<file path="src/rtl/spike_packer_if.sv">
// Output handshake bundle for the spike packer.
// The master presents packed words and the slave accepts them.
interface spike_packer_if;
  logic       out_valid;
  logic       out_ready;
  logic [7:0] out_data;
  logic [3:0] out_count;

  modport master (
    output out_valid,
    output out_data,
    output out_count,
    input  out_ready
  );

  modport slave (
    input  out_valid,
    input  out_data,
    input  out_count,
    output out_ready
  );
endinterface

</file>
<file path="src/rtl/spike_packer.sv">
// Packs serial spike bits into bytes (bit0 earliest) and queues them
// in a small FIFO with drop-on-full and a saturating spike counter.
module spike_packer #(
  parameter int DEPTH = 4
) (
  input  logic                CLK100MHZ,
  input  logic                reset_n,
  input  logic                spike_in,
  input  logic                spike_valid,
  input  logic                flush,
  spike_packer_if.master      bus,
  output logic                full,
  output logic                overflow,
  output logic [15:0]         spike_total
);

  localparam int AW = (DEPTH > 1) ? $clog2(DEPTH) : 1;
  localparam logic [AW:0] FULL_OCC = DEPTH[AW:0];

  logic [7:0]    shift_reg;
  logic [2:0]    bit_cnt;
  logic [11:0]   mem [DEPTH];
  logic [AW-1:0] wr_ptr;
  logic [AW-1:0] rd_ptr;
  logic [AW:0]   occ;

  logic [7:0]    word;
  logic [3:0]    nbits;
  logic          push;
  logic          pop;
  logic          accept;
  logic          head_ok;

  // The incoming bit is merged before any flush decision.
  always_comb begin
    word  = shift_reg;
    nbits = {1'b0, bit_cnt};
    push  = flush && (bit_cnt != 3'd0);
    if (spike_valid) begin
      word  = shift_reg | (8'(spike_in) << bit_cnt);
      nbits = {1'b0, bit_cnt} + 4'd1;
      push  = flush || (bit_cnt == 3'd7);
    end
  end

  assign head_ok = (occ != '0);
  assign full    = (occ == FULL_OCC);
  assign pop     = head_ok && bus.out_ready;
  assign accept  = push && (!full || pop);

  assign bus.out_valid = head_ok;
  assign bus.out_data  = head_ok ? mem[rd_ptr][7:0]  : 8'd0;
  assign bus.out_count = head_ok ? mem[rd_ptr][11:8] : 4'd0;

  always_ff @(posedge CLK100MHZ) begin
    if (accept) mem[wr_ptr] <= {nbits, word};
  end

  always_ff @(posedge CLK100MHZ or negedge reset_n) begin
    if (!reset_n) begin
      shift_reg   <= '0;
      bit_cnt     <= '0;
      wr_ptr      <= '0;
      rd_ptr      <= '0;
      occ         <= '0;
      overflow    <= 1'b0;
      spike_total <= '0;
    end else begin
      // A dropped word still clears the packer.
      if (push) begin
        shift_reg <= '0;
        bit_cnt   <= '0;
      end else if (spike_valid) begin
        shift_reg <= word;
        bit_cnt   <= bit_cnt + 3'd1;
      end

      if (accept) wr_ptr <= wr_ptr + 1'b1;
      if (pop)    rd_ptr <= rd_ptr + 1'b1;

      unique case ({accept, pop})
        2'b10:   occ <= occ + 1'b1;
        2'b01:   occ <= occ - 1'b1;
        default: occ <= occ;
      endcase

      if (push && full && !pop) overflow <= 1'b1;

      if (spike_valid && spike_in &&
          spike_total != 16'hFFFF)
        spike_total <= spike_total + 16'd1;
    end
  end

endmodule

</file>
<file path="src/flat_wrapper.sv">
// flat-port wrapper written by rule: the top's interface ports become plain ports
module spike_packer_flat 
#(
  parameter int DEPTH = 4
)
  (CLK100MHZ, reset_n, spike_in, spike_valid, flush, full, overflow, spike_total, bus_out_valid, bus_out_data, bus_out_count, bus_out_ready);
  spike_packer_if bus_i ();
  input  logic CLK100MHZ;
  input  logic reset_n;
  input  logic spike_in;
  input  logic spike_valid;
  input  logic flush;
  output logic full;
  output logic overflow;
  output logic [15:0] spike_total;
  output wire logic [$bits(bus_i.out_valid)-1:0] bus_out_valid;
  output wire logic [$bits(bus_i.out_data)-1:0] bus_out_data;
  output wire logic [$bits(bus_i.out_count)-1:0] bus_out_count;
  input wire logic [$bits(bus_i.out_ready)-1:0] bus_out_ready;
  assign bus_out_valid = bus_i.out_valid;
  assign bus_out_data = bus_i.out_data;
  assign bus_out_count = bus_i.out_count;
  assign bus_i.out_ready = bus_out_ready;
  spike_packer #(.DEPTH(DEPTH)) u_core (.CLK100MHZ(CLK100MHZ), .reset_n(reset_n), .spike_in(spike_in), .spike_valid(spike_valid), .flush(flush), .bus(bus_i), .full(full), .overflow(overflow), .spike_total(spike_total));
endmodule
</file>
<file path="config.mk">
export PLATFORM = ihp-sg13g2
export DESIGN_NAME = spike_packer_flat
export DESIGN_NICKNAME = d
export VERILOG_FILES = /design/src/rtl/spike_packer_if.sv /design/src/rtl/spike_packer.sv /design/src/flat_wrapper.sv
export SDC_FILE = /design/constraint.sdc
export NUM_CORES = 1
export LEC_CHECK = 0
export ABC_AREA = 1
export BUFFER_PORTS_ARGS = -buffer_cell sg13g2_buf_2
export CELL_PAD_IN_SITES_DETAIL_PLACEMENT = 0
export CELL_PAD_IN_SITES_GLOBAL_PLACEMENT = 1
export CORE_MARGIN = 22
export CORE_UTILIZATION = 51
export DETAILED_ROUTE_END_ITERATION = 7
export PLACE_DENSITY_LB_ADDON = 0.1
export SLEW_MARGIN = 30
export SYNTH_ARGS = -nofsm -noshare
export SYNTH_HDL_FRONTEND = slang
export SYNTH_SLANG_ARGS = --single-unit
</file>
<file path="constraint.sdc">
create_clock -name CLK100MHZ -period 2.45 [get_ports CLK100MHZ]
set_clock_uncertainty 0.15 [all_clocks]
set_input_delay 0.245 -clock CLK100MHZ [delete_from_list [all_inputs] [get_ports CLK100MHZ]]
set_output_delay 0.245 -clock CLK100MHZ [all_outputs]
set_load 0.01 [all_outputs]
</file>
==> results of run 1 <==
[layout make-up]
type,count,area [µm²]
clock buffer,17,391.9
tie,48,348.4
sequential,83,4066
multi-input combinational,306,2723
fill,750,5387
timing repair buffer,76,676.8
clock inverter,13,70.76
inverter,61,341.1
[power by group through the flow]
stage / clock (µW) / combinational, µW / sequential (µW)
floorplan: 0 / 790 / 2620
global placement: 0 / 1200 / 2670
detailed placement: 0 / 1220 / 2680
CTS: 893 / 1240 / 2660
global route: 941 / 1380 / 2690
finish: 873 / 1220 / 2660
[worst max-delay path, stage by stage, from the launching register on]
cell and delay, ns:
dfrbpq_1 0.24, nand2_2 0.09, nor3_2 0.11, nand4_1 0.26, nor3_2 0.14, nand4_1 0.24, nor3_2 0.15, nand3_1 0.26
buf_1 0.23, nand2_2 0.05, nand2_1 0.05, nand2_1 0.04
[worst paths after layout]
kind,startpoint,end,slack [ns],cells after the start
setup reg to reg,u_core.spike_total[0]$_DFFE_PN0P_,u_core.spike_total[6]$_DFFE_PN0P_,0.32,11
setup / recovery,u_core.spike_total[0]$_DFFE_PN0P_,u_core.spike_total[6]$_DFFE_PN0P_,0.32,11
max in group asynchronous,reset_n,u_core.bit_cnt[2]$_DFFE_PN0P_,1.35,4
hold reg to reg,u_core.occ[2]$_DFFE_PN0P_,u_core.occ[2]$_DFFE_PN0P_,0.14,1
hold / removal,bus_out_ready,u_core.overflow$_DFFE_PN0P_,0.05,4
min in group asynchronous,reset_n,u_core.spike_total[0]$_DFFE_PN0P_,0.36,2
[cell usage after synthesis]
cell,number
buf_2,4
nor3_2,5
xor2_1,4
inv_4,1
buf_1,13
nand4_1,2
inv_2,2
xnor2_1,7
nor2b_1,3
a21oi_1,71
nand2b_1,8
nand2_2,12
nor2_2,2
dfrbpq_1,83
and3_1,1
nor3_1,5
nand3_1,22
and2_1,2
nand3b_1,1
tiehi,1
nand2_1,57
buf_16,1
nor2_1,56
buf_8,1
inv_1,58
o21ai_1,45
buf_4,1
mux2_1,2
a22oi_1,1
[cell families (layout without fill, tap and decap cells)]
logic type             after synthesis  after routing  synth area share [%]
buffers and inverters               81            167                 7.552
AO/OA/AOI/OAI                      117            117                 14.46
XOR/XNOR                            11             11                 2.172
other                                1             48               0.09872
AND/OR/NAND/NOR                    176            176                 19.92
flip-flops                          83             83                 55.31
multiplexers                         2              2                0.4936
[metrics by stage]
| stage | hold WS, ns | utilization (%) |
|---|---|---|
| finish | 0.04857 | 61.54 |
| global route | 0.05453 | 61.54 |
| CTS | 0.03541 | 61.54 |
| detailed placement | 0.1350 | 58.00 |
| global placement | 0.1299 | 58.00 |
| floorplan | 0.1168 | - |
[metal layers]
metal   track usage [%]  vias up  wire, µm
Metal4           0.1032        0       224
Metal2            16.94     1439      6947
Metal3            11.34       47      5807
Metal5                0        -         0
Metal1                -     1790         -
==> impl_metrics.json, run 1 <==
{
  "outcome": "finished with violations",
  "violations": "max-fanout violations",
  "yosysTopAreaCellShare_pct": 55.31,
  "clk_pin_slew_worst_paths_ns": 0.04,
  "max_cap_violations": 0,
  "drt_iter0_markers": 91,
  "design.die.area_um2": 26920,
  "setup_tns_ns": 0,
  "leakagePower_uw": 0.3773,
  "grt_pass1_vias": 3453,
  "die-height_um": 164.1,
  "ys_top_cells_by_area": "dfrbpq_1 55%, a21oi_1 8.8%, nand2_1 5.6%, o21ai_1 5.6%, nor2_1 5.5%",
  "p_sw_uw": 1268,
  "die_w_um": 164.1,
  "synth.distinct_cells": 29,
  "grt_use_total_pct": 6.930,
  "dp_cells": 572,
  "grt_max_degree": 17,
  "max_freq_ghz": 0.4689,
  "syn_avg_cell_area_um2": 15.61,
  "finalInstanceArea_um2": 8618,
  "drt-pass1-iter-count": 4,
  "cts_max_level": 4,
  "arrival_ns": 2.20,
  "postPlaceCellArea_um2": 8123,
  "dp_hpwl_mm": 9.802,
  "post-route-period-util_pct": 87.05,
  "cts_buffers": 17,
  "wl_per_cell_um": 21.49,
  "synth-seq-cells": 83,
  "pwr-share-seq_pct": 56.0,
  "comb_power_share_pct": 25.6,
  "syn_area_um2": 7352,
  "tap_cells": 0,
  "rsz0062_at_grt": "no",
  "setup_slack_ns": 0.3174,
  "cts_tree": "done",
  "synth_warnings": 1,
  "grt_pass1_wl_mm": 21.12,
  "p_per_area_nw_per_um2": 550.8,
  "cp-start-kind": "flip-flop",
  "root_buffer": "buf_4",
  "cp_max_fo": 8,
  "max-vdd-ir-drop_v": 0.005161,
  "fp-row-count": 31,
  "finalMaxSlewViolations": 0,
  "vias_per_cell": 5.424,
  "hold_path_class": "in -> reg",
  "gp_congestion": 0.4692,
  "portBuffers": 36,
  "setup-violations-final": 0,
  "ctsLongestPathBuffers": 2,
  "place_ws_ns": 0.3312,
  "syn_inst": 471,
  "start_util_pct": 52.49,
  "coreArea_um2": 14010,
  "crit_required_ns": 2.52,
  "p_clk_share_pct": 18.4,
  "crit_type": "reg -> reg",
  "fanout_violations": 1,
  "antenna_found_initial": 0,
  "ant_nets": 0,
  "cts.sinks": 83,
  "p_total_uw": 4747,
  "drive_gt1_share_pct": 13.08,
  "post-cts-setup-buffers": 0,
  "clk_latency_ns": 0.34,
  "worstMarginPinSlew_ns": 0.3679,
  "slew_headroom_pct": 85.33,
  "ctsResizeCount": 0,
  "wl_mm": 12.98,
  "timing.final.hold_violations": 0,
  "most-common-layout-cells": "83 x dfrbpq_1, 71 x inv_1, 71 x a21oi_1",
  "fin_nets": 599,
  "largest_reg_flops": 48,
  "overflow": 0,
  "cts-hold-fix-buffers": 2,
  "yosys.area.top_type": "dfrbpq_1",
  "swShare_pct": 26.72,
  "n_antenna_cell": 0,
  "vias": 3276,
  "period_minus_slack_ns": 2.133,
  "drc_errors": 0,
  "internal-power_uw": 3478,
  "seq_area_frac_synth_pct": 55.31,
  "final_common_cell": "dfrbpq_1",
  "instances_no_fill": 604,
  "synthToLayoutAreaGrowth_pct": 17.23,
  "io_pins": 37,
  "critPathCaptureType": "flip-flop"
}
(Power assumes the default switching activity.)
==> run 2: changes to the inputs <==
--- a/config.mk
+++ b/config.mk
@@ -6,12 +6,12 @@
 export NUM_CORES = 1
 export LEC_CHECK = 0
 export ABC_AREA = 1
-export BUFFER_PORTS_ARGS = -buffer_cell sg13g2_buf_2
 export CELL_PAD_IN_SITES_DETAIL_PLACEMENT = 0
 export CELL_PAD_IN_SITES_GLOBAL_PLACEMENT = 1
 export CORE_MARGIN = 22
-export CORE_UTILIZATION = 51
+export CORE_UTILIZATION = 53
 export DETAILED_ROUTE_END_ITERATION = 7
+export DONT_BUFFER_PORTS = 1
 export PLACE_DENSITY_LB_ADDON = 0.1
 export SLEW_MARGIN = 30
 export SYNTH_ARGS = -nofsm -noshare
==> impl_metrics.json, run 2 (same netlist as run 1, synthesis figures left out) <==
{
  "p_per_area_nw_per_um2": 550.7,
  "cts.sinks": 83,
  "gp_congestion": 0.4757,
  "portBuffers": 0,
  "max-vdd-ir-drop_v": 0.006134,
  "start_util_pct": 55.13,
  "critPathCaptureType": "flip-flop",
  "wl_metal4_um": 128,
  "dp_hpwl_mm": 9.182,
  "grt_pass1_vias": 3186,
  "max_stage_delay_ns": 0.28,
  "worstMarginPinSlew_ns": 0.4121,
  "finalMaxSlewViolations": 0,
  "wl_mm": 12.40,
  "metal3_length_mm": 5.727,
  "wl_per_cell_um": 21.72,
  "p_sw_uw": 1221,
  "io_pins": 37,
  "final_common_cell": "dfrbpq_1",
  "max_cap_violations": 0,
  "fp-row-count": 30,
  "die-height_um": 161.8,
  "finalInstanceArea_um2": 8324,
  "fanout_violations": 1,
  "hold_end": "u_core.mem[3][7]$_DFFE_PP_",
  "drt-pass1-iter-count": 4,
  "fin_nets": 566,
  "use_metal2_pct": 16.48,
  "cp_max_fo": 8,
  "cp_slowest_cell": "nand3_1",
  "regArea_um2": 4066,
  "setup-violations-final": 0,
  "design.die.area_um2": 26170,
  "hold_path_class": "in -> reg",
  "reg2reg_slack_ns": 0.35,
  "postPlaceCellArea_um2": 7720,
  "n_antenna_cell": 0,
  "post-cts-setup-buffers": 0,
  "timing.rr.start": "u_core.spike_total[1]$_DFFE_PN0P_",
  "clk_pin_slew_worst_paths_ns": 0.03,
  "ctsResizeCount": 0,
  "violations": "max-fanout violations",
  "crit_type": "reg -> reg",
  "filler_cell_count": 703,
  "vias_per_cell": 5.552,
  "cts_max_level": 4,
  "most-common-layout-cells": "83 x dfrbpq_1, 71 x inv_1, 71 x a21oi_1",
  "root_buffer": "buf_4",
  "ff2ff_path_depth": 11,
  "largest_reg_flops": 48,
  "period_minus_slack_ns": 2.099,
  "setup_tns_ns": 0,
  "slew_headroom_pct": 83.57,
  "crit_required_ns": 2.52,
  "wl_metal2_mm": 6.546,
  "max_freq_ghz": 0.4765,
  "p_clk_share_pct": 19.0,
  "antenna_found_initial": 0,
  "timing.final.hold_violations": 0,
  "hp-start": "spike_in",
  "use_metal3_pct": 10.71,
  "cts_tree": "done",
  "cts_buffers": 17,
  "comb_power_share_pct": 23.3,
  "pwr-share-seq_pct": 57.7,
  "drive_gt1_share_pct": 7.005,
  "drt_iter0_markers": 117,
  "gr-usage-metal4_pct": 0,
  "ant_nets": 0,
  "grt_use_total_pct": 6.631,
  "clk_latency_ns": 0.33,
  "vias": 3170,
  "p_total_uw": 4585,
  "crit_chain": "nand2_2 -> nor3_2 -> nand4_1 -> nor3_2 -> nand4_1 -> nor3_2 -> nand3_1 -> buf_1 -> nand2_1 -> nand2_1 -> nand2_1",
  "synthToLayoutAreaGrowth_pct": 13.23,
  "grt_max_degree": 36,
  "cts-hold-fix-buffers": 6,
  "grt_pass1_wl_mm": 19.64,
  "internal-power_uw": 3364,
  "tap_cells": 0,
  "multi_input_area_um2": 2723,
  "swShare_pct": 26.62,
  "overflow": 0,
  "holdPathStages": 2,
  "coreArea_um2": 13340,
  "regToRegEndpoint": "u_core.spike_total[2]$_DFFE_PN0P_",
  "post-route-period-util_pct": 85.66,
  "ctsLongestPathBuffers": 2,
  "die_w_um": 161.8,
  "rsz0062_at_grt": "no",
  "outcome": "finished with violations",
  "grt.busiest_layer": "Metal2",
  "drc_errors": 0,
  "cp-start-kind": "flip-flop",
  "arrival_ns": 2.16,
  "leakagePower_uw": 0.3496
}
[run 2: changes by cell type in the layout (fill, tap and decap cells not counted), sizes merged]
cell         previous run  this run
dlygate4sd3             2         6
buf                    91        54
[run 2: area by class of cell]
cell class	count	area share (%)
timing repair buffer	43	4.599
clock buffer	17	4.708
sequential	83	48.84
clock inverter	13	0.8500
tie	48	4.185
multi-input combinational	306	32.72
inverter	61	4.098
[run 2: per-layer routing]
metal / vias up / part of all wire, %
Metal1: 1729 / -
Metal2: 1408 / 53
Metal3: 33 / 46
Metal4: 0 / 1.0
Metal5: - / 0
[run 2: worst max path at each step]
stage | cells after the start | from | to
after floorplan | 12 | u_core.spike_total[0]$_DFFE_PN0P_ | u_core.spike_total[6]$_DFFE_PN0P_
after global placement | 11 | u_core.spike_total[0]$_DFFE_PN0P_ | u_core.spike_total[2]$_DFFE_PN0P_
after detailed placement | 11 | u_core.spike_total[0]$_DFFE_PN0P_ | u_core.spike_total[2]$_DFFE_PN0P_
after CTS | 11 | u_core.spike_total[0]$_DFFE_PN0P_ | u_core.spike_total[2]$_DFFE_PN0P_
after global routing | 11 | u_core.spike_total[0]$_DFFE_PN0P_ | u_core.spike_total[2]$_DFFE_PN0P_
final | 11 | u_core.spike_total[1]$_DFFE_PN0P_ | u_core.spike_total[2]$_DFFE_PN0P_
[run 2: worst max-delay path, delay by kind of cell (launching register included)]
| kind | cells | cell delay [ns] |
|---|---|---|
| buffers and inverters | 1 | 0.22 |
| DFF | 1 | 0.25 |
| and+or+nand+nor | 10 | 1.36 |
[run 2: power by group through the flow]
stage | logic [µW] | registers (µW) | clock network (µW)
after floorplan | 790 | 2620 | 0
after global placement | 1040 | 2660 | 0
after detailed placement | 1060 | 2670 | 0
after CTS | 1080 | 2650 | 884
after global routing | 1230 | 2680 | 932
final | 1070 | 2650 | 870
[run 2: per-stage QoR]
step	cells	setup slack (ns)	util, %	hold WS, ns
after global placement	529	0.3987	57.89	0.1318
after CTS	565	0.3264	62.10	0.04045
after detailed placement	529	0.3297	57.89	0.1374
final	571	0.3513	62.42	0.03857
after global routing	571	0.1281	62.42	0.04059
after floorplan	518	0.7954	-	0.1168
==> run 3: changes to the inputs <==
--- a/config.mk
+++ b/config.mk
@@ -9,7 +9,8 @@
 export CELL_PAD_IN_SITES_DETAIL_PLACEMENT = 0
 export CELL_PAD_IN_SITES_GLOBAL_PLACEMENT = 1
 export CORE_MARGIN = 22
-export CORE_UTILIZATION = 53
+export CORE_UTILIZATION = 54
+export CTS_BUF_LIST = sg13g2_buf_2
 export DETAILED_ROUTE_END_ITERATION = 7
 export DONT_BUFFER_PORTS = 1
 export PLACE_DENSITY_LB_ADDON = 0.1
==> impl_metrics.json, run 3 (same netlist as run 1, synthesis figures left out) <==
{
  "outcome": "finished with violations",
  "violations": "max-fanout violations",
  "hold_path_class": "in -> reg",
  "critPathMostFrequentCell": "nand2_1",
  "crit_type": "in -> reg",
  "crit_path_start": "spike_valid",
  "fin_nets": 572,
  "critPathCaptureType": "flip-flop",
  "vias": 3179,
  "clk_latency_ns": 0.33,
  "die_w_um": 160.7,
  "critPathBufInv": 6,
  "postPlaceCellArea_um2": 7738,
  "ctsLongestPathBuffers": 2,
  "crit_required_ns": 2.51,
  "instances_no_fill": 577,
  "arrival_ns": 2.14,
  "dp_hpwl_mm": 9.353,
  "largest_reg_flops": 48,
  "root_buffer": "buf_2",
  "portBuffers": 0,
  "max_freq_ghz": 0.4797,
  "wl_mm": 12.69,
  "tap_cells": 0,
  "fanout_violations": 1,
  "max_cap_violations": 0,
  "cts.sinks": 83,
  "gp_congestion": 0.4944,
  "cp-start-kind": "input pin",
  "wl_per_cell_um": 22.00,
  "final_common_cell": "dfrbpq_1",
  "design.die.area_um2": 25820,
  "critical-path-top-delay-family": "buffers and inverters",
  "finalMaxSlewViolations": 0,
  "slew_headroom_pct": 86.39,
  "grt_use_total_pct": 6.913,
  "timing.rr.start": "u_core.bit_cnt[0]$_DFFE_PN0P_",
  "cp_slowest_cell": "dlygate4sd3_1",
  "rsz0062_at_grt": "no",
  "io_pins": 37,
  "synthToLayoutAreaGrowth_pct": 10.54,
  "antenna_found_initial": 0,
  "p_per_area_nw_per_um2": 511.8,
  "grt_max_degree": 36,
  "cts_max_level": 4,
  "timing.final.hold_violations": 0,
  "grt_pass1_vias": 3222,
  "ctsResizeCount": 0,
  "hp-start": "spike_valid",
  "cts_buffers": 17,
  "post-route-period-util_pct": 85.09,
  "drive_gt1_share_pct": 7.452,
  "die-height_um": 160.7,
  "cp_max_fo": 8,
  "setup-violations-final": 0,
  "drc_errors": 0,
  "overflow": 0,
  "drt-pass1-iter-count": 4,
  "max-vdd-ir-drop_v": 0.004560,
  "leakagePower_uw": 0.3445,
  "fp-row-count": 30,
  "setup_tns_ns": 0,
  "finalInstanceArea_um2": 8127,
  "start_util_pct": 55.81,
  "ant_nets": 0,
  "vias_per_cell": 5.510,
  "coreArea_um2": 13170,
  "p_total_uw": 4159,
  "grt_pass1_wl_mm": 20.46,
  "max_stage_delay_ns": 0.41,
  "period_minus_slack_ns": 2.085,
  "final_core_utilization_pct": 61.69,
  "cts_tree": "done",
  "n_antenna_cell": 0,
  "clk_pin_slew_worst_paths_ns": 0.07,
  "most-common-layout-cells": "83 x dfrbpq_1, 71 x inv_1, 71 x a21oi_1",
  "filler_cell_count": 707,
  "crit_chain": "dlygate4sd3_1 -> nand2_1 -> nor2_1 -> inv_1 -> nand2_1 -> nand2_1 -> inv_1 -> nand3_1 -> nor2_2 -> buf_2 -> buf_1 -> buf_1 -> a21oi_1",
  "drt_iter0_markers": 109,
  "dp_cells": 533,
  "worstMarginPinSlew_ns": 0.3413
}
==> run 3: cell types whose count changed in the layout (fill, tap and decap cells not counted), sizes merged <==
| cell | delta |
|---|---|
| buf | +6 |
==> run 3: cell type report <==
| class | count | area [µm²] | area share [%] |
|---|---|---|---|
| Clock buffer | 17 | 154.2 | 1.898 |
| Sequential cell | 83 | 4066 | 50.03 |
| Multi-Input combinational cell | 306 | 2723 | 33.51 |
| Clock inverter | 13 | 70.76 | 0.8707 |
| Inverter | 61 | 341.1 | 4.197 |
| Timing Repair Buffer | 49 | 422.8 | 5.202 |
| Tie cell | 48 | 348.4 | 4.287 |
==> run 3: worst min-delay path: cells and delay by family <==
kind            cells  cell delay [ns]
compound gates      2             0.15
simple gates        1             0.07
==> run 3: what timing repair did <==
item	in CTS	in global routing
endpoints found under the setup margin	0	6
setup buffers	0	2
endpoints found under the hold margin	45	0
hold buffers	6	0
==> run 3: through the flow <==
| step | hold WS (ns) | worst slack [ns] |
|---|---|---|
| floorplan | 0.1168 | 0.7954 |
| global placement | 0.1322 | 0.3258 |
| detailed placement | 0.1345 | 0.2846 |
| CTS | 0.01813 | 0.2431 |
| global route | 0.001039 | 0.1144 |
| finish | 0.02341 | 0.3654 |
==> run 3: final timing paths <==
| check | cells after the start | end | slack [ns] |
|---|---|---|---|
| setup / recovery | 13 | u_core.mem[3][0]$_DFFE_PP_ | 0.37 |
| hold / removal | 3 | u_core.mem[2][9]$_DFFE_PP_ | 0.02 |
| setup reg to reg | 12 | u_core.mem[3][0]$_DFFE_PP_ | 0.38 |
| hold reg to reg | 1 | u_core.occ[2]$_DFFE_PN0P_ | 0.15 |
| max in group asynchronous | 4 | u_core.shift_reg[1]$_DFFE_PN0P_ | 1.24 |
| min in group asynchronous | 2 | u_core.wr_ptr[1]$_DFFE_PN0P_ | 0.36 |
==> run 3: metal layers <==
layer | wire (µm) | part of all wire (%) | global-route usage, % | vias to the layer above
Metal1 | - | - | - | 1736
Metal2 | 6873 | 54 | 17.47 | 1411
Metal3 | 5706 | 45 | 10.94 | 32
Metal4 | 112 | 0.88 | 0 | 0
Metal5 | 0 | 0 | 0 | -
==> run 3: report_power, final <==
part           total, µW  internal (µW)  switching (µW)
combinational       1070            384             686
sequential          2640           2450             181
clock                454            151             302
total               4160           2990            1170
